This run uses the IHP SG13G2 PDK with a modified .lib file. The gates' delay, capacitance and power values were changed, so the results differ from those of the original IHP SG13G2. The other PDK files (.lef, .gds, wire RC) are unchanged.

==> src/rtl/pong_if.sv <==
// Pong engine bus: control inputs, paddle positions, ball state and events.
// master drives controls and paddles; slave is the engine.
interface pong_if #(
    parameter int COORD_W = 11
);
    logic               frame_tick;
    logic               serve;
    logic               serve_dir_x;
    logic [COORD_W-1:0] pad_l_x;
    logic [COORD_W-1:0] pad_l_y;
    logic [COORD_W-1:0] pad_r_x;
    logic [COORD_W-1:0] pad_r_y;
    logic [COORD_W-1:0] ball_x;
    logic [COORD_W-1:0] ball_y;
    logic               dir_x;
    logic               dir_y;
    logic               hit_l;
    logic               hit_r;
    logic               wall_top;
    logic               wall_bot;
    logic               goal_l;
    logic               goal_r;
    logic [3:0]         score_l;
    logic [3:0]         score_r;
    logic               game_over;
    logic               busy;

    modport master (
        output frame_tick, serve, serve_dir_x,
        output pad_l_x, pad_l_y, pad_r_x, pad_r_y,
        input  ball_x, ball_y, dir_x, dir_y,
        input  hit_l, hit_r, wall_top, wall_bot,
        input  goal_l, goal_r, score_l, score_r,
        input  game_over, busy
    );

    modport slave (
        input  frame_tick, serve, serve_dir_x,
        input  pad_l_x, pad_l_y, pad_r_x, pad_r_y,
        output ball_x, ball_y, dir_x, dir_y,
        output hit_l, hit_r, wall_top, wall_bot,
        output goal_l, goal_r, score_l, score_r,
        output game_over, busy
    );
endinterface

==> src/rtl/pong_collision_engine.sv <==
// Ball/paddle/wall engine: one frame per accepted frame_tick,
// latched in CALC, resolved and committed on the CALC->COMMIT edge.
module pong_collision_engine #(
    parameter int SCREEN_W    = 640,
    parameter int SCREEN_H    = 480,
    parameter int WALL_MARGIN = 10,
    parameter int COORD_W     = 11,
    parameter int BALL_SIZE   = 8,
    parameter int PADDLE_W    = 10,
    parameter int PADDLE_H    = 64,
    parameter int SPEED       = 2,
    parameter int LOCKOUT     = 4,
    parameter int SERVE_DELAY = 30,
    parameter int MAX_SCORE   = 9
) (
    input logic   clk,
    input logic   reset,
    pong_if.slave bus
);
    localparam int SW = COORD_W + 2;
    localparam int LW = $clog2(LOCKOUT + 1);
    localparam int CW = $clog2(SERVE_DELAY + 1);

    localparam logic [COORD_W-1:0] CX = COORD_W'((SCREEN_W - BALL_SIZE) / 2);
    localparam logic [COORD_W-1:0] CY = COORD_W'((SCREEN_H - BALL_SIZE) / 2);

    localparam logic signed [SW-1:0] K_MARGIN = SW'(WALL_MARGIN);
    localparam logic signed [SW-1:0] K_BALL   = SW'(BALL_SIZE);
    localparam logic signed [SW-1:0] K_PW     = SW'(PADDLE_W);
    localparam logic signed [SW-1:0] K_PH     = SW'(PADDLE_H);
    localparam logic signed [SW-1:0] K_SW     = SW'(SCREEN_W);
    localparam logic signed [SW-1:0] K_SH     = SW'(SCREEN_H);
    localparam logic signed [SW-1:0] K_SPEED  = SW'(SPEED);
    localparam logic [3:0]           K_MAX    = 4'(MAX_SCORE);

    typedef enum logic [2:0] {
        S_IDLE,
        S_RUN,
        S_CALC,
        S_COMMIT,
        S_SCORED,
        S_OVER
    } state_t;

    state_t state, state_nx;

    logic [COORD_W-1:0]     ball_x, ball_y;
    logic                   dir_x, dir_y;
    logic                   hit_l_q, hit_r_q, top_q, bot_q, goal_l_q, goal_r_q;
    logic [3:0]             score_l, score_r;
    logic [LW-1:0]          lock;
    logic [CW-1:0]          cnt;
    logic signed [SW-1:0]   nx_q, ny_q;
    logic signed [SW-1:0]   plx, ply, prx, pry;

    logic                   c_top, c_bot, c_hl, c_hr, c_gl, c_gr, c_goal;
    logic [COORD_W-1:0]     x_new, y_new;
    logic                   dx_new, dy_new;

    assign plx = $signed({2'b00, bus.pad_l_x});
    assign ply = $signed({2'b00, bus.pad_l_y});
    assign prx = $signed({2'b00, bus.pad_r_x});
    assign pry = $signed({2'b00, bus.pad_r_y});

    // Resolve walls, paddles and goals for the latched next position.
    always_comb begin
        c_top  = (ny_q <= K_MARGIN);
        c_bot  = !c_top && (ny_q + K_BALL >= K_SH);
        c_hr   = dir_x && (lock == '0)
               && (nx_q + K_BALL >= prx) && (nx_q <= prx + K_PW)
               && (ny_q + K_BALL >= pry) && (ny_q <= pry + K_PH);
        c_hl   = !dir_x && (lock == '0)
               && (nx_q <= plx + K_PW) && (nx_q + K_BALL >= plx)
               && (ny_q + K_BALL >= ply) && (ny_q <= ply + K_PH);
        c_gr   = (nx_q <= K_MARGIN) && !c_hl;
        c_gl   = (nx_q + K_BALL >= K_SW) && !c_hr;
        c_goal = c_gl || c_gr;
        y_new  = COORD_W'(ny_q);
        dy_new = dir_y;
        if (c_top) begin
            y_new  = COORD_W'(K_MARGIN);
            dy_new = 1'b1;
        end else if (c_bot) begin
            y_new  = COORD_W'(K_SH - K_BALL);
            dy_new = 1'b0;
        end
        x_new  = COORD_W'(nx_q);
        dx_new = dir_x;
        if (c_hr) begin
            x_new  = COORD_W'(prx - K_BALL);
            dx_new = 1'b0;
        end else if (c_hl) begin
            x_new  = COORD_W'(plx + K_PW);
            dx_new = 1'b1;
        end
    end

    // State register.
    always_ff @(posedge clk) begin
        if (reset) state <= S_IDLE;
        else       state <= state_nx;
    end

    // Next-state: serve, frame pipeline, serve delay and game end.
    always_comb begin
        state_nx = state;
        unique case (state)
            S_IDLE:   if (bus.serve) state_nx = S_RUN;
            S_RUN:    if (bus.frame_tick) state_nx = S_CALC;
            S_CALC:   state_nx = S_COMMIT;
            S_COMMIT: state_nx = (goal_l_q || goal_r_q) ? S_SCORED : S_RUN;
            S_SCORED: begin
                if (bus.frame_tick && cnt == CW'(SERVE_DELAY - 1)) begin
                    if (score_l == K_MAX || score_r == K_MAX) state_nx = S_OVER;
                    else                                      state_nx = S_IDLE;
                end
            end
            S_OVER:   if (bus.serve) state_nx = S_IDLE;
            default:  state_nx = S_IDLE;
        endcase
    end

    // Ball, direction, pulses, scores, lockout and serve-delay counter.
    always_ff @(posedge clk) begin
        if (reset) begin
            ball_x   <= CX;
            ball_y   <= CY;
            dir_x    <= 1'b1;
            dir_y    <= 1'b1;
            hit_l_q  <= 1'b0;
            hit_r_q  <= 1'b0;
            top_q    <= 1'b0;
            bot_q    <= 1'b0;
            goal_l_q <= 1'b0;
            goal_r_q <= 1'b0;
            score_l  <= '0;
            score_r  <= '0;
            lock     <= '0;
            cnt      <= '0;
            nx_q     <= '0;
            ny_q     <= '0;
        end else begin
            hit_l_q  <= 1'b0;
            hit_r_q  <= 1'b0;
            top_q    <= 1'b0;
            bot_q    <= 1'b0;
            goal_l_q <= 1'b0;
            goal_r_q <= 1'b0;
            unique case (state)
                S_IDLE: begin
                    if (bus.serve) begin
                        dir_x <= bus.serve_dir_x;
                        dir_y <= 1'b1;
                    end
                end
                S_RUN: begin
                    if (bus.frame_tick) begin
                        nx_q <= $signed({2'b00, ball_x}) + (dir_x ? K_SPEED : -K_SPEED);
                        ny_q <= $signed({2'b00, ball_y}) + (dir_y ? K_SPEED : -K_SPEED);
                    end
                end
                S_CALC: begin
                    ball_x   <= c_goal ? CX : x_new;
                    ball_y   <= c_goal ? CY : y_new;
                    dir_x    <= dx_new;
                    dir_y    <= dy_new;
                    hit_l_q  <= c_hl;
                    hit_r_q  <= c_hr;
                    top_q    <= c_top;
                    bot_q    <= c_bot;
                    goal_l_q <= c_gl;
                    goal_r_q <= c_gr;
                    if (c_gl && score_l != K_MAX) score_l <= score_l + 4'd1;
                    if (c_gr && score_r != K_MAX) score_r <= score_r + 4'd1;
                    if (c_hl || c_hr)    lock <= LW'(LOCKOUT);
                    else if (lock != '0) lock <= lock - LW'(1);
                    cnt <= '0;
                end
                S_SCORED: begin
                    if (bus.frame_tick) cnt <= cnt + CW'(1);
                end
                S_OVER: begin
                    if (bus.serve) begin
                        score_l <= '0;
                        score_r <= '0;
                    end
                end
                default: ;
            endcase
        end
    end

    assign bus.ball_x    = ball_x;
    assign bus.ball_y    = ball_y;
    assign bus.dir_x     = dir_x;
    assign bus.dir_y     = dir_y;
    assign bus.hit_l     = hit_l_q;
    assign bus.hit_r     = hit_r_q;
    assign bus.wall_top  = top_q;
    assign bus.wall_bot  = bot_q;
    assign bus.goal_l    = goal_l_q;
    assign bus.goal_r    = goal_r_q;
    assign bus.score_l   = score_l;
    assign bus.score_r   = score_r;
    assign bus.game_over = (state == S_OVER);
    assign bus.busy      = (state == S_CALC) || (state == S_COMMIT);
endmodule
==> src/flat_wrapper.sv <==
// flat-port wrapper written by rule: the top's interface ports become plain ports
module pong_collision_engine_flat 
#(
    parameter int SCREEN_W    = 640,
    parameter int SCREEN_H    = 480,
    parameter int WALL_MARGIN = 10,
    parameter int COORD_W     = 11,
    parameter int BALL_SIZE   = 8,
    parameter int PADDLE_W    = 10,
    parameter int PADDLE_H    = 64,
    parameter int SPEED       = 2,
    parameter int LOCKOUT     = 4,
    parameter int SERVE_DELAY = 30,
    parameter int MAX_SCORE   = 9
)
  (clk, reset, bus_frame_tick, bus_serve, bus_serve_dir_x, bus_pad_l_x, bus_pad_l_y, bus_pad_r_x, bus_pad_r_y, bus_ball_x, bus_ball_y, bus_dir_x, bus_dir_y, bus_hit_l, bus_hit_r, bus_wall_top, bus_wall_bot, bus_goal_l, bus_goal_r, bus_score_l, bus_score_r, bus_game_over, bus_busy);
  pong_if #(.COORD_W(COORD_W)) bus_i ();
  input logic clk;
  input logic reset;
  input wire logic [$bits(bus_i.frame_tick)-1:0] bus_frame_tick;
  input wire logic [$bits(bus_i.serve)-1:0] bus_serve;
  input wire logic [$bits(bus_i.serve_dir_x)-1:0] bus_serve_dir_x;
  input wire logic [$bits(bus_i.pad_l_x)-1:0] bus_pad_l_x;
  input wire logic [$bits(bus_i.pad_l_y)-1:0] bus_pad_l_y;
  input wire logic [$bits(bus_i.pad_r_x)-1:0] bus_pad_r_x;
  input wire logic [$bits(bus_i.pad_r_y)-1:0] bus_pad_r_y;
  output wire logic [$bits(bus_i.ball_x)-1:0] bus_ball_x;
  output wire logic [$bits(bus_i.ball_y)-1:0] bus_ball_y;
  output wire logic [$bits(bus_i.dir_x)-1:0] bus_dir_x;
  output wire logic [$bits(bus_i.dir_y)-1:0] bus_dir_y;
  output wire logic [$bits(bus_i.hit_l)-1:0] bus_hit_l;
  output wire logic [$bits(bus_i.hit_r)-1:0] bus_hit_r;
  output wire logic [$bits(bus_i.wall_top)-1:0] bus_wall_top;
  output wire logic [$bits(bus_i.wall_bot)-1:0] bus_wall_bot;
  output wire logic [$bits(bus_i.goal_l)-1:0] bus_goal_l;
  output wire logic [$bits(bus_i.goal_r)-1:0] bus_goal_r;
  output wire logic [$bits(bus_i.score_l)-1:0] bus_score_l;
  output wire logic [$bits(bus_i.score_r)-1:0] bus_score_r;
  output wire logic [$bits(bus_i.game_over)-1:0] bus_game_over;
  output wire logic [$bits(bus_i.busy)-1:0] bus_busy;
  assign bus_i.frame_tick = bus_frame_tick;
  assign bus_i.serve = bus_serve;
  assign bus_i.serve_dir_x = bus_serve_dir_x;
  assign bus_i.pad_l_x = bus_pad_l_x;
  assign bus_i.pad_l_y = bus_pad_l_y;
  assign bus_i.pad_r_x = bus_pad_r_x;
  assign bus_i.pad_r_y = bus_pad_r_y;
  assign bus_ball_x = bus_i.ball_x;
  assign bus_ball_y = bus_i.ball_y;
  assign bus_dir_x = bus_i.dir_x;
  assign bus_dir_y = bus_i.dir_y;
  assign bus_hit_l = bus_i.hit_l;
  assign bus_hit_r = bus_i.hit_r;
  assign bus_wall_top = bus_i.wall_top;
  assign bus_wall_bot = bus_i.wall_bot;
  assign bus_goal_l = bus_i.goal_l;
  assign bus_goal_r = bus_i.goal_r;
  assign bus_score_l = bus_i.score_l;
  assign bus_score_r = bus_i.score_r;
  assign bus_game_over = bus_i.game_over;
  assign bus_busy = bus_i.busy;
  pong_collision_engine #(.SCREEN_W(SCREEN_W), .SCREEN_H(SCREEN_H), .WALL_MARGIN(WALL_MARGIN), .COORD_W(COORD_W), .BALL_SIZE(BALL_SIZE), .PADDLE_W(PADDLE_W), .PADDLE_H(PADDLE_H), .SPEED(SPEED), .LOCKOUT(LOCKOUT), .SERVE_DELAY(SERVE_DELAY), .MAX_SCORE(MAX_SCORE)) u_core (.clk(clk), .reset(reset), .bus(bus_i));
endmodule
==> config.mk <==
export PLATFORM = ihp-sg13g2
export DESIGN_NAME = pong_collision_engine_flat
export DESIGN_NICKNAME = d
export VERILOG_FILES = /design/src/rtl/pong_if.sv /design/src/rtl/pong_collision_engine.sv /design/src/flat_wrapper.sv
export SDC_FILE = /design/constraint.sdc
export NUM_CORES = 1
export LEC_CHECK = 0
export BUFFER_PORTS_ARGS = -buffer_cell sg13g2_buf_1
export CORE_AREA = 18 18 202 205
export DETAILED_ROUTE_END_ITERATION = 8
export DIE_AREA = 0 0 220 223
export LIB_FILES = /design/modified/sg13g2_stdcell_typ_1p20V_25C.lib
export PLACE_DENSITY_LB_ADDON = 0.08
export SYNTH_ARGS = -nofsm -noshare
export SYNTH_HDL_FRONTEND = slang
export SYNTH_SLANG_ARGS = --single-unit
==> constraint.sdc <==
create_clock -name clk -period 2.71 [get_ports clk]
set_input_delay 0.271 -clock clk [delete_from_list [all_inputs] [get_ports clk]]
set_output_delay 0.271 -clock clk [all_outputs]
set_load 0.05 [all_outputs]
==> ihp-sg13g2_excerpts/config.mk <==
# Some lines of ihp-sg13g2/config.mk
# The design's config.mk overrides what is set with ?=.
export DONT_USE_CELLS += \
sg13g2_lgcp_1 \
sg13g2_sighold \
sg13g2_slgcp_1 \
sg13g2_dfrbp_2
export IO_PLACER_V ?= Metal2
export IO_PLACER_H ?= Metal3
export CORE_MARGIN ?= 17.5
export PLACE_DENSITY ?= 0.65
export MIN_ROUTING_LAYER    ?= Metal2
export MAX_ROUTING_LAYER    ?= Metal5
==> ihp-sg13g2_excerpts/tech.lef <==
# Some lines of ihp-sg13g2/lef/sg13g2_tech.lef
LAYER Metal2
  TYPE ROUTING ;
  DIRECTION VERTICAL ;
  PITCH 0.48 ;
  WIDTH 0.20 ;
END Metal2
LAYER Metal3
  TYPE ROUTING ;
  DIRECTION HORIZONTAL ;
  PITCH 0.42 ;
  WIDTH 0.20 ;
END Metal3
LAYER Metal4
  TYPE ROUTING ;
  DIRECTION VERTICAL ;
  PITCH 0.48 ;
  WIDTH 0.20 ;
END Metal4
LAYER Metal5
  TYPE ROUTING ;
  DIRECTION HORIZONTAL ;
  PITCH 0.42 ;
  WIDTH 0.20 ;
END Metal5
# Some lines of ihp-sg13g2/lef/sg13g2_stdcell.lef
SITE CoreSite
  CLASS CORE ;
  SIZE 0.48 BY 3.78 ;
END CoreSite
==> ihp-sg13g2_excerpts/setRC.tcl <==
# Some lines of ihp-sg13g2/setRC.tcl
# Resistance in kohm and capacitance in pF, per um of wire. Final timing uses extracted values instead.
set_layer_rc -layer Metal2 -resistance 2.53519E-03 -capacitance 1.69121E-04
set_layer_rc -layer Metal3 -resistance 1.54329E-03 -capacitance 1.82832E-04
set_layer_rc -layer Metal4 -resistance 6.31424E-04 -capacitance 1.66454E-04
set_layer_rc -layer Metal5 -resistance 6.84051E-04 -capacitance 8.57431E-05
set_wire_rc -signal -resistance 2.07259E-03 -capacitance 1.73072E-04
set_wire_rc -clock -resistance 2.48603E-03 -capacitance 1.44812E-04
==> ihp-sg13g2_excerpts/modified/cells.lib <==
/* modified .lib: these are not the original PDK's values */
/* Excerpt of the modified library that the flow read. Cells: for some kinds of gate, the type with
   the most total area after synthesis of run 1. It also covers part of the worst setup path after
   synthesis of run 1. Delay tables are given for some arcs of that path, cut to the rows and
   columns near its slews and loads. Where several tables fit an arc's edges, the slowest sets its
   delay; tables that set no delay on this path are left out. The other tables are samples, cut to
   their first index points. Other cells, attributes and tables are omitted. */
/* /design/modified/sg13g2_stdcell_typ_1p20V_25C.lib (modified) */
library (sg13g2_stdcell_typ_1p20V_25C) {
  delay_model : table_lookup;
  capacitive_load_unit (1,pf);
  leakage_power_unit : "1pW";
  time_unit : "1ns";
  voltage_unit : "1V";
  input_threshold_pct_fall : 50;
  input_threshold_pct_rise : 50;
  nom_voltage : 1.2;
  output_threshold_pct_fall : 50;
  output_threshold_pct_rise : 50;
  slew_lower_threshold_pct_fall : 20;
  slew_lower_threshold_pct_rise : 20;
  slew_upper_threshold_pct_fall : 80;
  slew_upper_threshold_pct_rise : 80;
  power_lut_template (POWER_7x7ds1) {
    variable_1 : input_transition_time;
    variable_2 : total_output_net_capacitance;
  }
  lu_table_template (TIMING_DELAY_7x7ds1) {
    variable_1 : input_net_transition;
    variable_2 : total_output_net_capacitance;
  }
  power_lut_template (passive_POWER_7x1ds1) {
    variable_1 : input_transition_time;
  }
  cell (sg13g2_a21oi_1) {
    area : 9.072;
    cell_leakage_power : 44.646;
    pin (Y) {
      direction : "output";
      function : "!((A1*A2)+B1)";
      internal_power () {
        related_pin : "B1";
        rise_power (POWER_7x7ds1) {
          index_1 ("0.0186, 0.0966");
          index_2 ("0.001, 0.0234");
          values ( \
            "0.00176382, 0.00211574", \
            "0.00171707, 0.00192001" \
          );
        }
      }
    }
    pin (A1) {
      direction : "input";
      capacitance : 0.00382768;
    }
    pin (A2) {
      direction : "input";
      capacitance : 0.00387285;
    }
    pin (B1) {
      direction : "input";
      capacitance : 0.00365543;
    }
  }
  cell (sg13g2_a22oi_1) {
    area : 10.8486;
    pin (Y) {
      direction : "output";
      function : "!((A1*A2)+(B1*B2))";
      timing () {
        related_pin : "A1";
        timing_sense : negative_unate;
        timing_type : combinational;
        when : "(A2 * B1)";
        cell_rise (TIMING_DELAY_7x7ds1) {
          index_1 ("0.0186, 0.0966, 0.174");
          index_2 ("0.001, 0.0234, 0.039");
          values ( \
            "0.0751647, 0.257914, 0.38328", \
            "0.114019, 0.30421, 0.430094", \
            "0.137124, 0.342745, 0.469755" \
          );
        }
      }
    }
    pin (A1) {
      direction : "input";
      capacitance : 0.00394158;
    }
    pin (A2) {
      direction : "input";
      capacitance : 0.00393153;
    }
    pin (B1) {
      direction : "input";
      capacitance : 0.00385809;
    }
    pin (B2) {
      direction : "input";
      capacitance : 0.00382955;
    }
  }
  cell (sg13g2_and2_1) {
    area : 9.072;
    cell_leakage_power : 96.327;
    pin (X) {
      direction : "output";
      function : "(A*B)";
    }
    pin (A) {
      direction : "input";
      capacitance : 0.00282224;
    }
    pin (B) {
      direction : "input";
      capacitance : 0.00281509;
    }
  }
  cell (sg13g2_and4_2) {
    area : 16.3296;
    pin (X) {
      direction : "output";
      function : "(A*B*C*D)";
      timing () {
        related_pin : "D";
        timing_sense : positive_unate;
        timing_type : combinational;
        cell_rise (TIMING_DELAY_7x7ds1) {
          index_1 ("0.0186, 0.0966, 0.174");
          index_2 ("0.001, 0.0468, 0.078");
          values ( \
            "0.16463, 0.261602, 0.308153", \
            "0.192668, 0.290006, 0.336864", \
            "0.213946, 0.312067, 0.358765" \
          );
        }
      }
    }
    pin (A) {
      direction : "input";
      capacitance : 0.00263477;
    }
    pin (B) {
      direction : "input";
      capacitance : 0.00276676;
    }
    pin (C) {
      direction : "input";
      capacitance : 0.00276433;
    }
    pin (D) {
      direction : "input";
      capacitance : 0.00277178;
    }
  }
  cell (sg13g2_buf_1) {
    area : 7.2576;
    cell_leakage_power : 78.3251;
    pin (X) {
      direction : "output";
      function : "A";
    }
    pin (A) {
      direction : "input";
      capacitance : 0.00205968;
    }
  }
  cell (sg13g2_buf_16) {
    area : 45.36;
    pin (X) {
      direction : "output";
      function : "A";
      timing () {
        related_pin : "A";
        timing_sense : positive_unate;
        timing_type : combinational;
        cell_rise (TIMING_DELAY_7x7ds1) {
          index_1 ("0.0186, 0.0966");
          index_2 ("0.001, 0.3744, 0.624");
          values ( \
            "0.0458951, 0.106552, 0.142682", \
            "0.0767602, 0.138396, 0.17445" \
          );
        }
      }
    }
    pin (A) {
      direction : "input";
      capacitance : 0.0155154;
    }
  }
  cell (sg13g2_buf_8) {
    area : 23.5872;
    pin (X) {
      direction : "output";
      function : "A";
      timing () {
        related_pin : "A";
        timing_sense : positive_unate;
        timing_type : combinational;
        cell_rise (TIMING_DELAY_7x7ds1) {
          index_1 ("0.0186, 0.0966");
          index_2 ("0.001, 0.1872");
          values ( \
            "0.0458137, 0.105543", \
            "0.0768164, 0.13751" \
          );
        }
      }
    }
    pin (A) {
      direction : "input";
      capacitance : 0.00779486;
    }
  }
  cell (sg13g2_dfrbpq_1) {
    area : 48.9888;
    cell_leakage_power : 347.151;
    pin (Q) {
      direction : "output";
      function : "IQ";
      timing () {
        related_pin : "CLK";
        timing_sense : non_unate;
        timing_type : rising_edge;
        cell_rise (TIMING_DELAY_7x7ds1) {
          index_1 ("0.0186, 0.0966, 0.174");
          index_2 ("0.001, 0.0234");
          values ( \
            "0.204769, 0.290238", \
            "0.253987, 0.34021", \
            "0.287613, 0.373677" \
          );
        }
      }
    }
    pin (CLK) {
      direction : "input";
      capacitance : 0.00249271;
      internal_power () {
        rise_power (passive_POWER_7x1ds1) {
          index_1 ("0.0186, 0.0966, 0.174");
          values ( \
            "0.00607574, 0.00586328, 0.00587779" \
          );
        }
      }
    }
    pin (D) {
      direction : "input";
      capacitance : 0.00127766;
    }
    pin (RESET_B) {
      direction : "input";
      capacitance : 0.00457799;
    }
    ff (IQ,IQN) {
      clear : "RESET_B'";
      clocked_on : "CLK";
      next_state : "D";
    }
  }
  cell (sg13g2_inv_1) {
    area : 5.4432;
    cell_leakage_power : 42.2121;
    pin (Y) {
      direction : "output";
      function : "!(A)";
      timing () {
        related_pin : "A";
        timing_sense : negative_unate;
        timing_type : combinational;
        cell_rise (TIMING_DELAY_7x7ds1) {
          index_1 ("0.0186, 0.0966");
          index_2 ("0.001, 0.0234, 0.039");
          values ( \
            "0.0203591, 0.0840479, 0.126856", \
            "0.0394351, 0.126105, 0.170619" \
          );
        }
      }
    }
    pin (A) {
      direction : "input";
      capacitance : 0.00332624;
    }
  }
  cell (sg13g2_mux2_1) {
    area : 18.144;
    cell_leakage_power : 165.047;
    pin (X) {
      direction : "output";
      function : "(!S*A0)+(S*A1)";
      timing () {
        related_pin : "S";
        timing_sense : negative_unate;
        timing_type : combinational;
        when : "(A0 * !A1)";
        cell_fall (TIMING_DELAY_7x7ds1) {
          index_1 ("0.174, 0.3294");
          index_2 ("0.001, 0.0234, 0.039");
          values ( \
            "0.260909, 0.349857, 0.398994", \
            "0.302106, 0.39118, 0.440182" \
          );
        }
      }
    }
    pin (A0) {
      direction : "input";
      capacitance : 0.00250249;
    }
    pin (A1) {
      direction : "input";
      capacitance : 0.00259615;
    }
    pin (S) {
      direction : "input";
      capacitance : 0.00454528;
    }
  }
  cell (sg13g2_nand2_1) {
    area : 7.2576;
    cell_leakage_power : 42.2477;
    pin (Y) {
      direction : "output";
      function : "!(A*B)";
    }
    pin (A) {
      direction : "input";
      capacitance : 0.00268391;
    }
    pin (B) {
      direction : "input";
      capacitance : 0.00276965;
    }
  }
  cell (sg13g2_nand4_1) {
    area : 10.8864;
    pin (Y) {
      direction : "output";
      function : "!(A*B*C*D)";
      timing () {
        related_pin : "B";
        timing_sense : negative_unate;
        timing_type : combinational;
        cell_fall (TIMING_DELAY_7x7ds1) {
          index_1 ("0.0186, 0.0966, 0.174");
          index_2 ("0.001, 0.0234, 0.039");
          values ( \
            "0.0697987, 0.244214, 0.364101", \
            "0.0951624, 0.2756, 0.396076", \
            "0.113225, 0.305363, 0.426724" \
          );
        }
      }
    }
    pin (A) {
      direction : "input";
      capacitance : 0.00267006;
    }
    pin (B) {
      direction : "input";
      capacitance : 0.00279962;
    }
    pin (C) {
      direction : "input";
      capacitance : 0.00281704;
    }
    pin (D) {
      direction : "input";
      capacitance : 0.00278939;
    }
  }
  cell (sg13g2_nor2_1) {
    area : 7.2576;
    cell_leakage_power : 38.974;
    pin (Y) {
      direction : "output";
      function : "!(A+B)";
      timing () {
        related_pin : "B";
        timing_sense : negative_unate;
        timing_type : combinational;
        cell_rise (TIMING_DELAY_7x7ds1) {
          index_1 ("0.0966, 0.174, 0.3294");
          index_2 ("0.001, 0.0234, 0.039");
          values ( \
            "0.0711483, 0.247889, 0.357925", \
            "0.0862225, 0.288468, 0.400073", \
            "0.106795, 0.359737, 0.482881" \
          );
        }
      }
    }
    pin (A) {
      direction : "input";
      capacitance : 0.00361841;
    }
    pin (B) {
      direction : "input";
      capacitance : 0.00347368;
    }
  }
  cell (sg13g2_o21ai_1) {
    area : 9.072;
    cell_leakage_power : 45.5904;
    pin (Y) {
      direction : "output";
      function : "!((A1+A2)*B1)";
      timing () {
        related_pin : "A1";
        timing_sense : negative_unate;
        timing_type : combinational;
        cell_rise (TIMING_DELAY_7x7ds1) {
          index_1 ("0.0186, 0.0966, 0.174");
          index_2 ("0.001, 0.0234");
          values ( \
            "0.0675099, 0.225863", \
            "0.0963018, 0.258592", \
            "0.115023, 0.286603" \
          );
        }
      }
      internal_power () {
        related_pin : "B1";
        rise_power (POWER_7x7ds1) {
          index_1 ("0.0186, 0.0966");
          index_2 ("0.001, 0.0234, 0.039");
          values ( \
            "0.00115651, 0.00150723, 0.00150202", \
            "0.00105178, 0.00134604, 0.00137266" \
          );
        }
      }
    }
    pin (A1) {
      direction : "input";
      capacitance : 0.0030344;
    }
    pin (A2) {
      direction : "input";
      capacitance : 0.00300654;
    }
    pin (B1) {
      direction : "input";
      capacitance : 0.00288867;
    }
  }
  cell (sg13g2_or2_1) {
    area : 9.072;
    cell_leakage_power : 51.7028;
    pin (X) {
      direction : "output";
      function : "(A+B)";
      timing () {
        related_pin : "A";
        timing_sense : positive_unate;
        timing_type : combinational;
        cell_rise (TIMING_DELAY_7x7ds1) {
          index_1 ("0.0186, 0.0966");
          index_2 ("0.001, 0.0234, 0.039");
          values ( \
            "0.0467844, 0.101543, 0.137592", \
            "0.0776302, 0.132823, 0.168917" \
          );
        }
      }
    }
    pin (A) {
      direction : "input";
      capacitance : 0.0029625;
    }
    pin (B) {
      direction : "input";
      capacitance : 0.00275654;
    }
  }
  cell (sg13g2_tiehi) {
    area : 7.2576;
    cell_leakage_power : 31.9364;
    pin (L_HI) {
      direction : "output";
      function : "1";
    }
  }
  cell (sg13g2_xnor2_1) {
    area : 14.5152;
    cell_leakage_power : 140.232;
    pin (Y) {
      direction : "output";
      function : "!(A^B)";
      timing () {
        related_pin : "A";
        timing_sense : non_unate;
        timing_type : combinational;
        cell_rise (TIMING_DELAY_7x7ds1) {
          index_1 ("0.0186, 0.0966");
          index_2 ("0.001, 0.0234, 0.039");
          values ( \
            "0.070171, 0.240475, 0.356488", \
            "0.1057, 0.281972, 0.398454" \
          );
        }
      }
    }
    pin (A) {
      direction : "input";
      capacitance : 0.00590288;
    }
    pin (B) {
      direction : "input";
      capacitance : 0.00534273;
    }
  }
}
(results with the modified .lib)
; After elaboration in Yosys (flattened, before gate mapping)
; Index checks and enable logic that the tools add are counted.
[op_classes]
order_cmp = 12
eq_ne = 19
bitwise = 1
n_reduce_logical = 41
n_mux = 32
n_addsub = 13
[ops]
columns = operator, n
row1 = 11-bit 2-to-1 mux, 6
row2 = 13-bit by 12-bit greater-or-equal comparator with 1-bit output, 4
row3 = 13-bit less-or-equal comparator, 4
row4 = 12-bit by 13-bit adder with 13-bit output, 2
row5 = 13-bit by 5-bit adder with 13-bit output (second input constant), 2
row6 = 13-bit by 5-bit less-or-equal comparator with 1-bit output (second input constant), 2
row7 = 13-bit 2-to-1 mux, 2
row8 = 11-bit by 4-bit adder with 12-bit output (second input constant), 2
row9 = 11-bit by 7-bit adder with 12-bit output (second input constant), 2
row10 = 3-bit 2-to-1 mux, 8
row11 = 3-bit one-hot mux with 6 select lines, 1
row12 = 1-bit logical AND, 16
row13 = 4-bit one-hot mux with 2 select lines, 2
row14 = 13-bit by 10-bit greater-or-equal comparator with 1-bit output (second input constant), 1
row15 = 13-bit by 11-bit greater-or-equal comparator with 1-bit output (second input constant), 1
row16 = 4-bit 2-to-1 mux, 3
row17 = 3-bit AND reduction, 4
row18 = 11-bit by 4-bit subtractor with 11-bit output (second input constant), 1
row19 = 5-bit one-hot mux with 2 select lines, 1
row20 = 4-bit by 1-bit adder with 4-bit output (second input constant), 2
row21 = 4-bit == test (second input constant), 2
row22 = 2-bit != test (second input constant), 4
row23 = 4-bit != test (second input constant), 2
row24 = 2-bit nonzero test, 4
row25 = 19 further kinds, 40
[word_totals]
out_inout_bits = 40
reg_bits = 75

; Logic depth before layout (Yosys ltp)
; Gate-level depths: netlist of run 1.
[logic_depth]
depth_word = 11
ltp_mapped = 17
depth_no_buf = 10

; Worst setup path before layout of run 1
; OpenSTA, ideal clock, no wires.
[synth_timing]
kind = input -> register
start = in bus_pad_r_x[5]
end = reg u_core.ball_x[5] (netlist: u_core.bus.ball_x[5])
required_ps = 2530
setup_slack_ps = 219
setup_ps = 180
t_arrival_ps = 2311
stages = 14
path_cell_list = buf_16 nand4_1 nor2_1 mux2_1 a221oi_1 a221oi_1 a21o_2 a22oi_1 buf_4 a21o_2 buf_8 and4_2 buf_8 a22oi_1
[synth_via]
elab_chain_cells = 9
word_cells_on_any_way = 13
cone_classes = 2 x add/sub / 2 x order compare / 2 x mux / 7 x reduce/logical
[synth_lines]
columns = element, line
row1 = from (decl), flat_wrapper.sv:25  ; input wire logic [$bits(bus_i.pad_r_x)-1:0] bus_pad_r_x;
row2 = 11-bit by 4-bit adder with 12-bit output / 13-bit by 12-bit greater-or-equal comparator with 1-bit output (equally long branches), pong_collision_engine.sv:70  ; && (nx_q + K_BALL >= prx) && (nx_q <= prx + K_PW)
row3 = 13-bit less-or-equal comparator / 1-bit logical AND (equally long branches), pong_collision_engine.sv:70
row4 = 1-bit logical AND, pong_collision_engine.sv:70
row5 = 1-bit logical AND (2 in series), pong_collision_engine.sv:71  ; && (ny_q + K_BALL >= pry) && (ny_q <= pry + K_PH);
row6 = 1-bit logical NOT, pong_collision_engine.sv:76  ; c_gl = (nx_q + K_BALL >= K_SW) && !c_hr;
row7 = 1-bit logical AND, pong_collision_engine.sv:76
row8 = 1-bit logical OR, pong_collision_engine.sv:77  ; c_goal = c_gl || c_gr;
row9 = 11-bit 2-to-1 mux (*), pong_collision_engine.sv:163  ; ball_x <= c_goal ? CX : x_new;
row10 = to (signal assigned), pong_collision_engine.sv:163
row11 = to (decl), pong_collision_engine.sv:47  ; logic [COORD_W-1:0] ball_x, ball_y;
; Mark *: on every way between the ends. The rest lies on a longest branch, timed or not.
; A chain may end at the register's enable or synchronous reset.

; Worst setup path after layout of run 1
[layout_timing]
start = reg u_core.ny_q[8]
end = reg u_core.ball_x[5] (netlist: u_core.bus.ball_x[5])
[layout_via]
elab_chain_cells = 8
word_cells_on_any_way = 17
cone_classes = 1 x add/sub / 4 x order compare / 3 x mux / 9 x reduce/logical
[layout_lines]
columns = element, line
row1 = from (decl), pong_collision_engine.sv:53  ; logic signed [SW-1:0] nx_q, ny_q;
row2 = from (signal assigned), pong_collision_engine.sv:159  ; ny_q <= $signed({2'b00, ball_y}) + (dir_y ? K_SPEED : -K_SPEED);
row3 = 13-bit by 5-bit adder with 13-bit output, "pong_collision_engine.sv:71, pong_collision_engine.sv:74"
row4 = "13-bit by 12-bit greater-or-equal comparator with 1-bit output, on equally long branches", "pong_collision_engine.sv:71, pong_collision_engine.sv:74"
row5 = "1-bit logical AND, on equally long branches (2 in series)", "pong_collision_engine.sv:71, pong_collision_engine.sv:74"
row6 = "1-bit logical NOT, on equally long branches", "pong_collision_engine.sv:76, pong_collision_engine.sv:75"
row7 = "1-bit logical AND, on equally long branches", "pong_collision_engine.sv:76, pong_collision_engine.sv:75"
row8 = 1-bit logical OR, pong_collision_engine.sv:77
row9 = 11-bit 2-to-1 mux (*), pong_collision_engine.sv:163
; Marks and branches as above.

; The excerpt's cells in the synthesized netlist of run 1
[synth_cells_by_type]
columns = lib_cell, n, total_area_um2
row1 = dfrbpq_1, 74, 3625.2
row2 = o21ai_1, 109, 988.8
row3 = a21oi_1, 95, 861.8
row4 = nand2_1, 116, 841.9
row5 = buf_1, 104, 754.8
row6 = nor2_1, 103, 747.5
row7 = xnor2_1, 47, 682.2
row8 = a22oi_1, 50, 542.4
row9 = inv_1, 63, 342.9
row10 = nand4_1, 28, 304.8
row11 = and2_1, 30, 272.2
row12 = mux2_1, 12, 217.7
row13 = or2_1, 19, 172.4
row14 = buf_8, 4, 94.3
row15 = buf_16, 1, 45.4
row16 = and4_2, 1, 16.3
row17 = tiehi, 1, 7.3
row18 = types not in the excerpt (21), 397, 4425.3
row19 = all cells, 1254, 14943.3

; Slew, load and delay along the worst setup path after synthesis of run 1
; OpenSTA, ideal clock, no wires.
[synth_launch]
kind = input -> register
port_arrival_ns = 0.2710
[synth_path_arcs]
columns = lib_cell, pins, edge_in_out, input_slew_ns, fanout, load_cap_pF, cell_delay_ns, t_out_ns
row1 = buf_16, A -> X, rise -> rise, 0.0000, 10, 0.0327, 0.0437, 0.3147
row2 = nand4_1, B -> Y, rise -> fall, 0.0174, 3, 0.0136, 0.1674, 0.4821
row3 = nor2_1, B -> Y, fall -> rise, 0.1781, 4, 0.0166, 0.2284, 0.7104
row4 = mux2_1, S -> X, rise -> fall, 0.2094, 1, 0.0035, 0.2804, 0.9908
row5 = a221oi_1, C1 -> Y, fall -> rise, 0.0504, 1, 0.0037, 0.1293, 1.1201
row6 = a221oi_1, A1 -> Y, rise -> fall, 0.1632, 1, 0.0034, 0.1684, 1.2885
row7 = a21o_2, B1 -> X, fall -> fall, 0.1298, 3, 0.0094, 0.2452, 1.5337
row8 = a22oi_1, A1 -> Y, fall -> rise, 0.0583, 1, 0.0035, 0.1158, 1.6496
row9 = buf_4, A -> X, rise -> rise, 0.1061, 7, 0.0304, 0.1153, 1.7649
row10 = a21o_2, A2 -> X, rise -> rise, 0.0410, 1, 0.0079, 0.1551, 1.9200
row11 = buf_8, A -> X, rise -> rise, 0.0496, 10, 0.0315, 0.0680, 1.9880
row12 = and4_2, D -> X, rise -> rise, 0.0250, 2, 0.0114, 0.1889, 2.1768
row13 = buf_8, A -> X, rise -> rise, 0.0584, 10, 0.0385, 0.0737, 2.2506
row14 = a22oi_1, B1 -> Y, rise -> fall, 0.0280, 1, 0.0013, 0.0606, 2.3112
[synth_capture]
t_arrival_ns = 2.3112
required_ns = 2.5303
setup_slack_ns = 0.2191

(results with the modified .lib)
==> flow_metrics.py, run 1 <==
metrics = {
    "yosys": {
        "synth.avg_cell_area_um2": 11.92,
        "ys_seq_elements": 74,
        "syn_area_um2": 14950,
        "yosysUniqueCellTypes": 38,
        "synth_warnings": 1,
        "ys_seq_area_share_pct": 24.26,
        "post_synth_inst_count": 1254,
        "ys.flop_type": "dfrbpq_1",
    },
    "setup_path": {
        "critPathKind": "flip-flop to flip-flop",
        "cpPeakStageDelay_ns": 0.33,
        "worst_setup_path_start_kind": "flip-flop",
        "cp_data_arrival_time_ns": 2.61,
        "r2r_cells": 13,
        "slowest_stage": "a221oi_1",
        "crit_cells": 13,
        "rrSetupSlack_ns": 0.13,
        "end_kind": "flip-flop",
        "rr_startpoint": "u_core.ny_q[8]",
        "crit_buf_inv": 3,
        "path_cells": "buf_1 > nand2b_1 > o21ai_1 > a221oi_1 > a221oi_1 > a221oi_1 > nor2_2 > buf_2 > buf_2 > nor4_1 > a22oi_1 > a22oi_1 > a22oi_1",
        "r2r-end": "u_core.bus.ball_x[5]",
        "crit_family": "compound AO/OA/AOI/OAI gates",
        "crit_fanout": 6,
        "required_ns": 2.74,
    },
    "clock_tree": {
        "insertion_delay_ns": 0.23,
        "htree_levels": 4,
        "clkSinkCount": 74,
        "cts-buffers-inserted": 17,
        "path_clk_slew_ns": 0.02,
        "ctsHoldBuffers": 0,
        "root_buffer": "buf_8",
        "cts_max_path_buffers": 2,
        "cts_tree": "done",
    },
    "global_route": {
        "grtUsageTotal_pct": 10.28,
        "grt-ovfl-total": 0,
        "grt_max_degree": 17,
        "grt_pass1_wl_mm": 59.15,
        "antenna_found_initial": 0,
        "first_global_vias": 9084,
    },
    "pwr": {
        "p_total_mw": 2.836,
        "power_density_nw_per_um2": 166.4,
        "power_leakage_nw": 618.6,
        "pwr-share-comb_pct": 27.8,
        "clkPwrFrac_pct": 40.9,
        "swShare_pct": 33.44,
        "netSwitchingPower_mw": 0.9484,
        "cellInternalPower_mw": 1.887,
        "p_seq_share_pct": 31.3,
        "ir_drop_uv": 4051,
    },
    "floorplan": {
        "initial_core_util_pct": 44.01,
        "fp.dieH_um": 223,
        "core_area_um2": 33960,
        "io_pins": 89,
        "rows": 49,
        "die-area_um2": 49060,
        "die_x_um": 220,
        "nWellTaps": 0,
    },
    "place": {
        "postPlaceCellArea_um2": 16040,
        "port-buffer-count": 88,
        "dp_cells": 1432,
        "gp_congestion": 0.5262,
        "place_hpwl_mm": 31.48,
    },
    "cells_and_area": {
        "instances_no_fill": 1468,
        "area_growth_pct": 14.05,
        "diodes": 0,
        "fin_area_um2": 17040,
        "fin_util_pct": 50.19,
        "layout.nets": 1513,
        "drive_above_1_share_pct": 5.518,
    },
    "route": {
        "drc": 0,
        "drt_iter0_markers": 561,
        "drtPass1Iterations": 4,
        "wl_metal2_mm": 18.48,
        "dr_total_vias": 9252,
        "vias_per_cell": 6.302,
        "highest_layer": "Metal5",
        "wl_metal4_mm": 1.263,
        "wl_per_cell_um": 26.08,
        "postRouteAntennaNets": 0,
        "routed_wl_mm": 38.28,
        "wl_metal3_mm": 18.53,
    },
    "timing": {
        "slew_headroom_pct": 81.33,
        "drv_fanout": 1,
        "max_clock_freq_mhz": 388.3,
        "post-route-period-util_pct": 95.04,
        "tns_ns": 0,
        "tightest_slew_ns": 0.4681,
        "finalHoldViolCount": 0,
        "layout_min_cycle_time_ns": 2.576,
        "setup_violations": 0,
        "drv_slew": 0,
        "clock_skew_ns": 0.008456,
    },
    "worst_hold_path": {
        "holdPathEnd": "u_core.nx_q[3]",
        "hp-class": "input port to flip-flop",
        "hp-start": "reset",
        "hold_path_depth": 2,
    },
    "run": {
        "maxCapViolations": 0,
    },
    "status": {
        "status": "finished with violations",
        "violations": "max-fanout violations",
    },
}
-- final cells by class --
cell class                 count  area, um2
timing repair buffer         270       2038
inverter                      63      342.9
sequential                    74       3642
tie                           74      537.1
multi-input combinational    964       9682
fill                        2143      16920
clock buffer                  23      803.8
-- metal layers --
| layer | track usage, % | up-vias |
|---|---|---|
| Metal1 | - | 4741 |
| Metal2 | 24.06 | 4278 |
| Metal3 | 17.58 | 229 |
| Metal4 | 0.1916 | 4 |
| Metal5 | 0 | - |
-- power groups by stage --
stage / logic, mW / clock network (mW) / registers [mW]
global placement: 0.758 / 0 / 0.892
global route: 0.877 / 1.22 / 0.896
detailed placement: 0.756 / 0 / 0.892
finish: 0.788 / 1.16 / 0.889
CTS: 0.763 / 1.18 / 0.887
floorplan: 0.551 / 0 / 0.884
-- registers in the layout, summed over array words and instances, names as in the netlist, 3 cells and up --
signal,cells
u_core.bus.score_r,4
u_core.state,3
u_core.lock,3
u_core.ny_q,13
u_core.bus.score_l,4
u_core.cnt,5
u_core.bus.ball_y,10
u_core.bus.ball_x,11
u_core.nx_q,13
-- cell families (layout without fill, tap and decap cells) --
family	Yosys count	in the layout	synth area share (%)
simple gates	560	560	33.89
flops	74	74	24.26
buf+inv	215	356	11.22
compound gates	323	323	22.43
xor+xnor	69	69	6.702
mux	12	12	1.457
other cells	1	74	0.04857
-- stage by stage --
| stage | hold WS (ns) | setup slack (ns) |
|---|---|---|
| after floorplan | 0.3957 | 0.2191 |
| after global placement | 0.4162 | -0.01407 |
| after detailed placement | 0.4175 | -0.0008911 |
| after CTS | 0.2734 | 0.001721 |
| after global routing | 0.2844 | -0.007398 |
| final | 0.2809 | 0.1344 |
-- repair_timing --
| item | CTS | global route |
|---|---|---|
| gates resized for setup | 0 | 26 |
| setup endpoints to repair | 3 | 31 |
| setup buffers | 1 | 12 |
| pin swaps | 4 | 23 |
-- Yosys cell counts (12+ instances only) --
cell	instances	area [um2]
inv_1	63	342.9
xnor2_1	47	682.2
and2_1	30	272.2
dfrbpq_1	74	3625
or2_1	19	172.4
nand2b_1	51	462.7
a22oi_1	50	542.4
nor4_1	23	250.4
buf_1	104	754.8
nor3_1	51	462.7
o21ai_1	109	988.8
a221oi_1	41	595.1
a21o_1	24	304.8
and4_1	14	203.2
buf_2	34	308.4
nand4_1	28	304.8
nor2b_1	43	390.1
nand3_1	34	308.4
nor2_1	103	747.5
xor2_1	22	319.3
a21oi_1	95	861.8
nand2_1	116	841.9
mux2_1	12	217.7
-- cell usage in the layout, fill, tap and decap left out, drive strengths merged, types with 11 or more instances in the layout --
master	Yosys	routed
buf	152	293
nand2	118	118
o21ai	109	109
nor2	105	105
a21oi	97	97
tiehi	1	74
dfrbpq	74	74
inv	63	63
nor3	54	54
nand2b	51	51
a22oi	50	50
xnor2	47	47
nor2b	43	43
a221oi	41	41
nand3	34	34
and2	30	30
nand4	28	28
a21o	26	26
nor4	25	25
xor2	22	22
or2	19	19
and4	15	15
mux2	12	12
and3	11	11
nand3b	11	11
-- worst reg2reg max path: stages, from the launching register on --
cell      delay, ns
dfrbpq_2       0.28
buf_1          0.12
nand2b_1       0.09
o21ai_1        0.05
a221oi_1       0.27
a221oi_1       0.21
a221oi_1       0.33
nor2_2         0.09
buf_2          0.10
buf_2          0.09
nor4_1         0.21
a22oi_1        0.16
a22oi_1        0.26
a22oi_1        0.14
-- worst max-delay path by stage --
stage | startpoint | to | slack (ns)
6_report | u_core.ny_q[8] | u_core.bus.ball_x[5] | 0.13
5_1_grt | u_core.nx_q[5] | u_core.bus.ball_x[5] | -0.007
4_1_cts | u_core.nx_q[4] | u_core.bus.ball_x[8] | 0.002
3_5_place_dp | u_core.nx_q[4] | u_core.bus.ball_x[5] | -0.0009
3_3_place_gp | u_core.ny_q[7] | u_core.bus.ball_x[5] | -0.01
2_1_floorplan | bus_pad_r_x[5] | u_core.bus.ball_x[5] | 0.22
No activity file was read; power rests on OpenSTA's default activity.
==> run 2: changes to the inputs <==
--- a/config.mk
+++ b/config.mk
@@ -6,9 +6,9 @@
 export NUM_CORES = 1
 export LEC_CHECK = 0
 export BUFFER_PORTS_ARGS = -buffer_cell sg13g2_buf_1
-export CORE_AREA = 18 18 202 205
+export CORE_AREA = 18 18 212 195
 export DETAILED_ROUTE_END_ITERATION = 8
-export DIE_AREA = 0 0 220 223
+export DIE_AREA = 0 0 230 213
 export LIB_FILES = /design/modified/sg13g2_stdcell_typ_1p20V_25C.lib
 export PLACE_DENSITY_LB_ADDON = 0.08
 export SYNTH_ARGS = -nofsm -noshare
==> constraint.sdc (replaced) <==
create_clock -name clk -period 2.17 [get_ports clk]
set_input_delay 0.217 -clock clk [delete_from_list [all_inputs] [get_ports clk]]
set_output_delay 0.217 -clock clk [all_outputs]
set_load 0.05 [all_outputs]
(results with the modified .lib)
==> run 2 against run 1 <==
The run ends with max-fanout violations, negative setup slack unresolved. Non-clock buffer count increased by 324. Clock skew decreased by 0.0050 ns. Final cell count increased by 22%. Final area increased by 19%. Routed wire length increased by 8.8%. Core utilization increased by 10 points. Sequential power increased by 23%. Sequential share of layout area decreased by 3.5 points.
==> flow_metrics.py, run 2 (synthesis results as in run 1) <==
metrics = {
    "status": {
        "status": "finished with violations",
        "violations": "max-fanout violations, negative setup slack",
    },
    "global_route": {
        "first_global_vias": 10430,
        "grt-ovfl-total": 0,
        "grt_pass1_wl_mm": 64.87,
        "antenna_found_initial": 0,
        "grtUsageTotal_pct": 11.20,
        "grt_max_degree": 17,
    },
    "setup_path": {
        "path_cells": "buf_2 > buf_1 > buf_4 > nand3_1 > a22oi_1 > o21ai_1 > a21o_1 > a221oi_1 > buf_1 > nor2_2 > buf_1 > or3_1 > o21ai_1 > buf_2 > nand4_1 > buf_4 > buf_1 > a22oi_1",
        "cp_data_arrival_time_ns": 2.53,
        "critPathKind": "flip-flop to flip-flop",
        "rr_startpoint": "u_core.ny_q[4]",
        "cp-endpoint": "u_core.bus.ball_x[10]",
        "required_ns": 2.20,
        "slowest_stage": "a221oi_1",
        "worst_setup_path_start_kind": "flip-flop",
        "r2r-end": "u_core.bus.ball_x[10]",
        "r2r_cells": 18,
        "end_kind": "flip-flop",
        "crit_fanout": 6,
        "startpoint": "u_core.ny_q[4]",
        "cp_common_cell": "buf_1",
        "rrSetupSlack_ns": -0.32,
        "cpPeakStageDelay_ns": 0.28,
    },
    "place": {
        "port-buffer-count": 88,
        "place_hpwl_mm": 33.80,
        "gp_congestion": 0.5263,
        "dp_cells": 1708,
        "preCtsSetupSlack_ns": -0.4685,
    },
    "timing": {
        "finalHoldViolCount": 0,
        "layout_min_cycle_time_ns": 2.493,
        "post-route-period-util_pct": 114.9,
        "drv_slew": 0,
        "clock_skew_ns": 0.003500,
        "drv_fanout": 1,
        "slew_headroom_pct": 79.15,
        "whs_ns": 0.2191,
        "final.setup.worst_slack_ns": -0.3231,
        "setup_violations": 33,
        "tightest_slew_ns": 0.5227,
        "grt_setup_unrepaired": "yes",
        "max_clock_freq_mhz": 401.1,
    },
    "clock_tree": {
        "htree_levels": 4,
        "ctsHoldBuffers": 0,
        "clkSinkCount": 74,
        "root_buffer": "buf_8",
        "cts_tree": "done",
        "cts-buffers-inserted": 17,
        "cts_max_path_buffers": 2,
        "path_clk_slew_ns": 0.02,
        "insertion_delay_ns": 0.22,
    },
    "cells_and_area": {
        "layout.nets": 1837,
        "multi_input_area_um2": 9847,
        "diodes": 0,
        "instances_no_fill": 1792,
        "layout_commonest_cell": "buf_1",
        "reg_top3": "u_core.nx_q x13, u_core.ny_q x13, u_core.bus.ball_x x11",
        "area_growth_pct": 35.95,
        "drive_above_1_share_pct": 12.28,
        "fillerInstances": 1983,
        "final_cell_mix": "buf_1, nand2_1, o21ai_1",
        "area.sequential_um2": 3640,
        "fin_util_pct": 60.41,
    },
    "route": {
        "vias_per_cell": 5.768,
        "postRouteAntennaNets": 0,
        "drtPass1Iterations": 5,
        "wl_per_cell_um": 23.24,
        "drc": 0,
        "dr_total_vias": 10340,
        "routed_wl_mm": 41.65,
        "drt_iter0_markers": 607,
    },
    "floorplan": {
        "fp.dieH_um": 213,
        "io_pins": 89,
        "initial_core_util_pct": 44.43,
        "core_area_um2": 33640,
        "die-area_um2": 48990,
        "nWellTaps": 0,
        "die_x_um": 230,
        "rows": 46,
    },
    "pwr": {
        "power_density_nw_per_um2": 188.8,
        "ir_drop_uv": 7516,
        "power_leakage_nw": 527.5,
    },
    "run": {
        "maxCapViolations": 0,
    },
    "worst_hold_path": {
        "hp-class": "input port to flip-flop",
    },
}
run 2: cell types whose count changed in the layout (fill, tap and decap cells not counted), sizes merged:
cell,before,now
buf,293,617
run 2: cell type report:
cell class                 count  area share, %
multi-input combinational    964          48.46
timing repair buffer         594          25.33
tie                           74          2.643
clock buffer                  23          3.956
inverter                      63          1.697
sequential                    74          17.91
run 2: worst min path at each step:
stage                          from               endpoint  slack (ns)  cells after the start
2_1_floorplan        u_core.lock[2]         u_core.lock[1]        0.40                      2
3_3_place_gp   u_core.bus.ball_y[0]   u_core.bus.ball_y[0]        0.36                      2
3_5_place_dp   u_core.bus.ball_y[0]   u_core.bus.ball_y[0]        0.38                      2
4_1_cts                       reset  u_core.bus.score_r[0]        0.19                      2
5_1_grt                       reset  u_core.bus.score_r[0]        0.21                      2
6_report                      reset  u_core.bus.score_r[0]        0.22                      2
run 2: metrics by stage:
stage          power [mW]  TNS, ns  area, um2
5_1_grt             4.043   -13.25      20320
3_3_place_gp        2.230   -11.96      18480
6_report            3.835   -7.125      20320
3_5_place_dp        2.235   -12.12      18480
4_1_cts             3.802   -5.536      19940
2_1_floorplan       1.796   -3.401      15520
run 2: power by group:
part	total, mW	internal [mW]	switching (mW)
registers	1.09	1.05	0.0434
clock network	1.46	1.01	0.451
logic	1.28	0.498	0.786
run 2: routing by layer:
layer | track usage [%] | up-vias | wire length, um
Metal1 | - | 5394 | -
Metal5 | 0 | - | 144
Metal2 | 24.62 | 4599 | 19640
Metal3 | 20.33 | 319 | 20240
Metal4 | 0.2034 | 24 | 1617
run 2: timing repair:
| item | 4_1_cts | 5_1_grt |
|---|---|---|
| pin swaps | 63 | 65 |
| setup buffers | 43 | 24 |
| resized for setup | 61 | 48 |
| endpoints found under the setup margin | 35 | 37 |
run 2: worst max-delay path, delay by kind of cell (launching register included):
family	cells	cell delay (ns)
and+or+nand+nor	4	0.46
DFF	1	0.25
AOI/OAI and AO/OA	6	0.92
buffers and inverters	8	0.67
==> run 3: changes to the inputs <==
--- a/config.mk
+++ b/config.mk
@@ -6,9 +6,9 @@
 export NUM_CORES = 1
 export LEC_CHECK = 0
 export BUFFER_PORTS_ARGS = -buffer_cell sg13g2_buf_1
-export CORE_AREA = 18 18 212 195
+export CORE_AREA = 18 18 207 192
 export DETAILED_ROUTE_END_ITERATION = 8
-export DIE_AREA = 0 0 230 213
+export DIE_AREA = 0 0 225 210
 export LIB_FILES = /design/modified/sg13g2_stdcell_typ_1p20V_25C.lib
 export PLACE_DENSITY_LB_ADDON = 0.08
 export SYNTH_ARGS = -nofsm -noshare
(results with the modified .lib)
==> run 3 against run 2 <==
The flow still finishes with violations (max-fanout violations, negative setup slack). Via count grew 0.78%. Global-route usage grew 0.093 points. Sequential power is essentially flat. Combinational power is essentially flat. Sequential share of layout area grew 0.16 points. Critical path depth shrank 3. Register-to-register slack lost 0.05 ns. Critical path type unchanged.
==> flow_metrics.py, run 3 (synthesis results as in run 1) <==
metrics = {
    "floorplan": {
        "initial_core_util_pct": 46.58,
        "nWellTaps": 0,
        "die_x_um": 225,
        "die-area_um2": 47250,
        "fp.dieH_um": 210,
        "io_pins": 89,
        "rows": 45,
        "core_area_um2": 32090,
    },
    "timing": {
        "grt_setup_unrepaired": "yes",
        "tightest_slew_ns": 0.4617,
        "clock_skew_ns": 0.01138,
        "max_clock_freq_mhz": 393.0,
        "post-route-period-util_pct": 117.2,
        "finalHoldViolCount": 0,
        "drv_slew": 0,
        "tns_ns": -8.811,
        "drv_fanout": 1,
        "layout_min_cycle_time_ns": 2.544,
        "whs_ns": 0.2944,
        "slew_headroom_pct": 81.59,
        "setup_violations": 32,
        "final.setup.worst_slack_ns": -0.3743,
    },
    "status": {
        "violations": "max-fanout violations, negative setup slack",
        "status": "finished with violations",
    },
    "clock_tree": {
        "clkSinkCount": 74,
        "htree_levels": 4,
        "insertion_delay_ns": 0.23,
        "root_buffer": "buf_8",
        "cts_tree": "done",
        "cts-buffers-inserted": 17,
        "path_clk_slew_ns": 0.02,
        "cts_max_path_buffers": 2,
    },
    "run": {
        "maxCapViolations": 0,
    },
    "global_route": {
        "grtUsageTotal_pct": 11.30,
        "grt_pass1_wl_mm": 64.13,
        "antenna_found_initial": 0,
        "grt-ovfl-total": 0,
        "first_global_vias": 10200,
        "grt_max_degree": 17,
    },
    "cells_and_area": {
        "layout.nets": 1815,
        "final_cell_mix": "buf_1, nand2_1, o21ai_1",
        "reg_top3": "u_core.nx_q x13, u_core.ny_q x13, u_core.bus.ball_x x11",
        "fillerInstances": 1865,
        "area_growth_pct": 34.99,
        "drive_above_1_share_pct": 11.53,
        "diodes": 0,
        "fin_util_pct": 62.87,
        "layout_commonest_cell": "buf_1",
        "instances_no_fill": 1770,
    },
    "pwr": {
        "ir_drop_uv": 15340,
        "p_total_mw": 3.857,
        "power_density_nw_per_um2": 191.2,
        "power_leakage_nw": 481.9,
    },
    "route": {
        "vias_per_cell": 5.885,
        "postRouteAntennaNets": 0,
        "drt_iter0_markers": 729,
        "dr_total_vias": 10420,
        "wl_per_cell_um": 23.31,
        "drtPass1Iterations": 5,
        "routed_wl_mm": 41.25,
        "drc": 0,
    },
    "worst_hold_path": {
        "holdPathEnd": "u_core.bus.dir_x",
        "hp-class": "input port to flip-flop",
        "hold_path_depth": 4,
        "hp-start": "bus_serve_dir_x",
    },
    "setup_path": {
        "required_ns": 2.24,
        "rr_startpoint": "u_core.ny_q[5]",
        "cp_data_arrival_time_ns": 2.61,
        "critPathKind": "flip-flop to flip-flop",
        "end_kind": "flip-flop",
        "rrSetupSlack_ns": -0.37,
        "worst_setup_path_start_kind": "flip-flop",
        "r2r_cells": 15,
        "crit_fanout": 3,
        "r2r-end": "u_core.bus.ball_x[0]",
    },
    "place": {
        "dp_cells": 1694,
        "place_hpwl_mm": 33.12,
        "port-buffer-count": 88,
        "gp_congestion": 0.5081,
    },
}
[run 3: area by class of cell]
class	instances	area, um2	area share (%)
Inverter	63	346.6	1.718
Sequential cell	74	3647	18.08
Clock buffer	23	803.8	3.984
Multi-Input combinational cell	964	9809	48.62
Timing Repair Buffer	572	5031	24.94
Tie cell	74	537.1	2.662
[run 3: critical path, cell delays in order (launching register included)]
cell and delay (ns):
dfrbpq_2 0.24, buf_2 0.07, and4_2 0.21, buf_2 0.08, nand2b_1 0.07, a221oi_1 0.28, buf_1 0.12, nand4_1 0.10
buf_2 0.09, a221oi_1 0.28, buf_2 0.13, and2_2 0.12, buf_1 0.06, a22oi_1 0.10, a22oi_1 0.22, a21o_1 0.21
[run 3: how the worst max path moves through the flow]
stage | start | to | slack [ns] | cells after the start
after floorplan | bus_pad_r_x[4] | u_core.bus.ball_x[5] | -0.20 | 14
after global placement | bus_pad_r_x[1] | u_core.bus.ball_x[9] | -0.43 | 16
after detailed placement | u_core.nx_q[5] | u_core.bus.ball_x[0] | -0.43 | 14
after CTS | u_core.ny_q[6] | u_core.bus.ball_x[0] | -0.26 | 13
after global routing | u_core.nx_q[4] | u_core.bus.ball_x[1] | -0.47 | 15
final | u_core.ny_q[5] | u_core.bus.ball_x[0] | -0.37 | 15
[run 3: timing repair]
action | CTS | global route
hold buffers | 0 | 0
gates resized for setup | 70 | 48
setup endpoints to repair | 35 | 36
cloned | 0 | 0
setup buffers | 36 | 21
pin swaps | 69 | 48
[run 3: per-layer routing]
| metal | routed length, um | global-route usage (%) | part of all wire (%) |
|---|---|---|---|
| Metal2 | 20140 | 26.23 | 49 |
| Metal4 | 1410 | 0.09251 | 3.4 |
| Metal3 | 19710 | 19.54 | 48 |
| Metal5 | 0 | 0 | 0 |
[run 3: power by group]
group / switching, mW / total (mW) / internal, mW
registers: 0.0423 / 1.09 / 1.05
logic: 0.793 / 1.29 / 0.494
clock network: 0.468 / 1.48 / 1.01
total: 1.30 / 3.86 / 2.55
[run 3: metrics by stage]
step | worst slack (ns) | cell area [um2]
floorplan | -0.1995 | 15520
global placement | -0.4311 | 18270
detailed placement | -0.4299 | 18270
CTS | -0.2647 | 19680
global route | -0.4741 | 20170
finish | -0.3743 | 20170
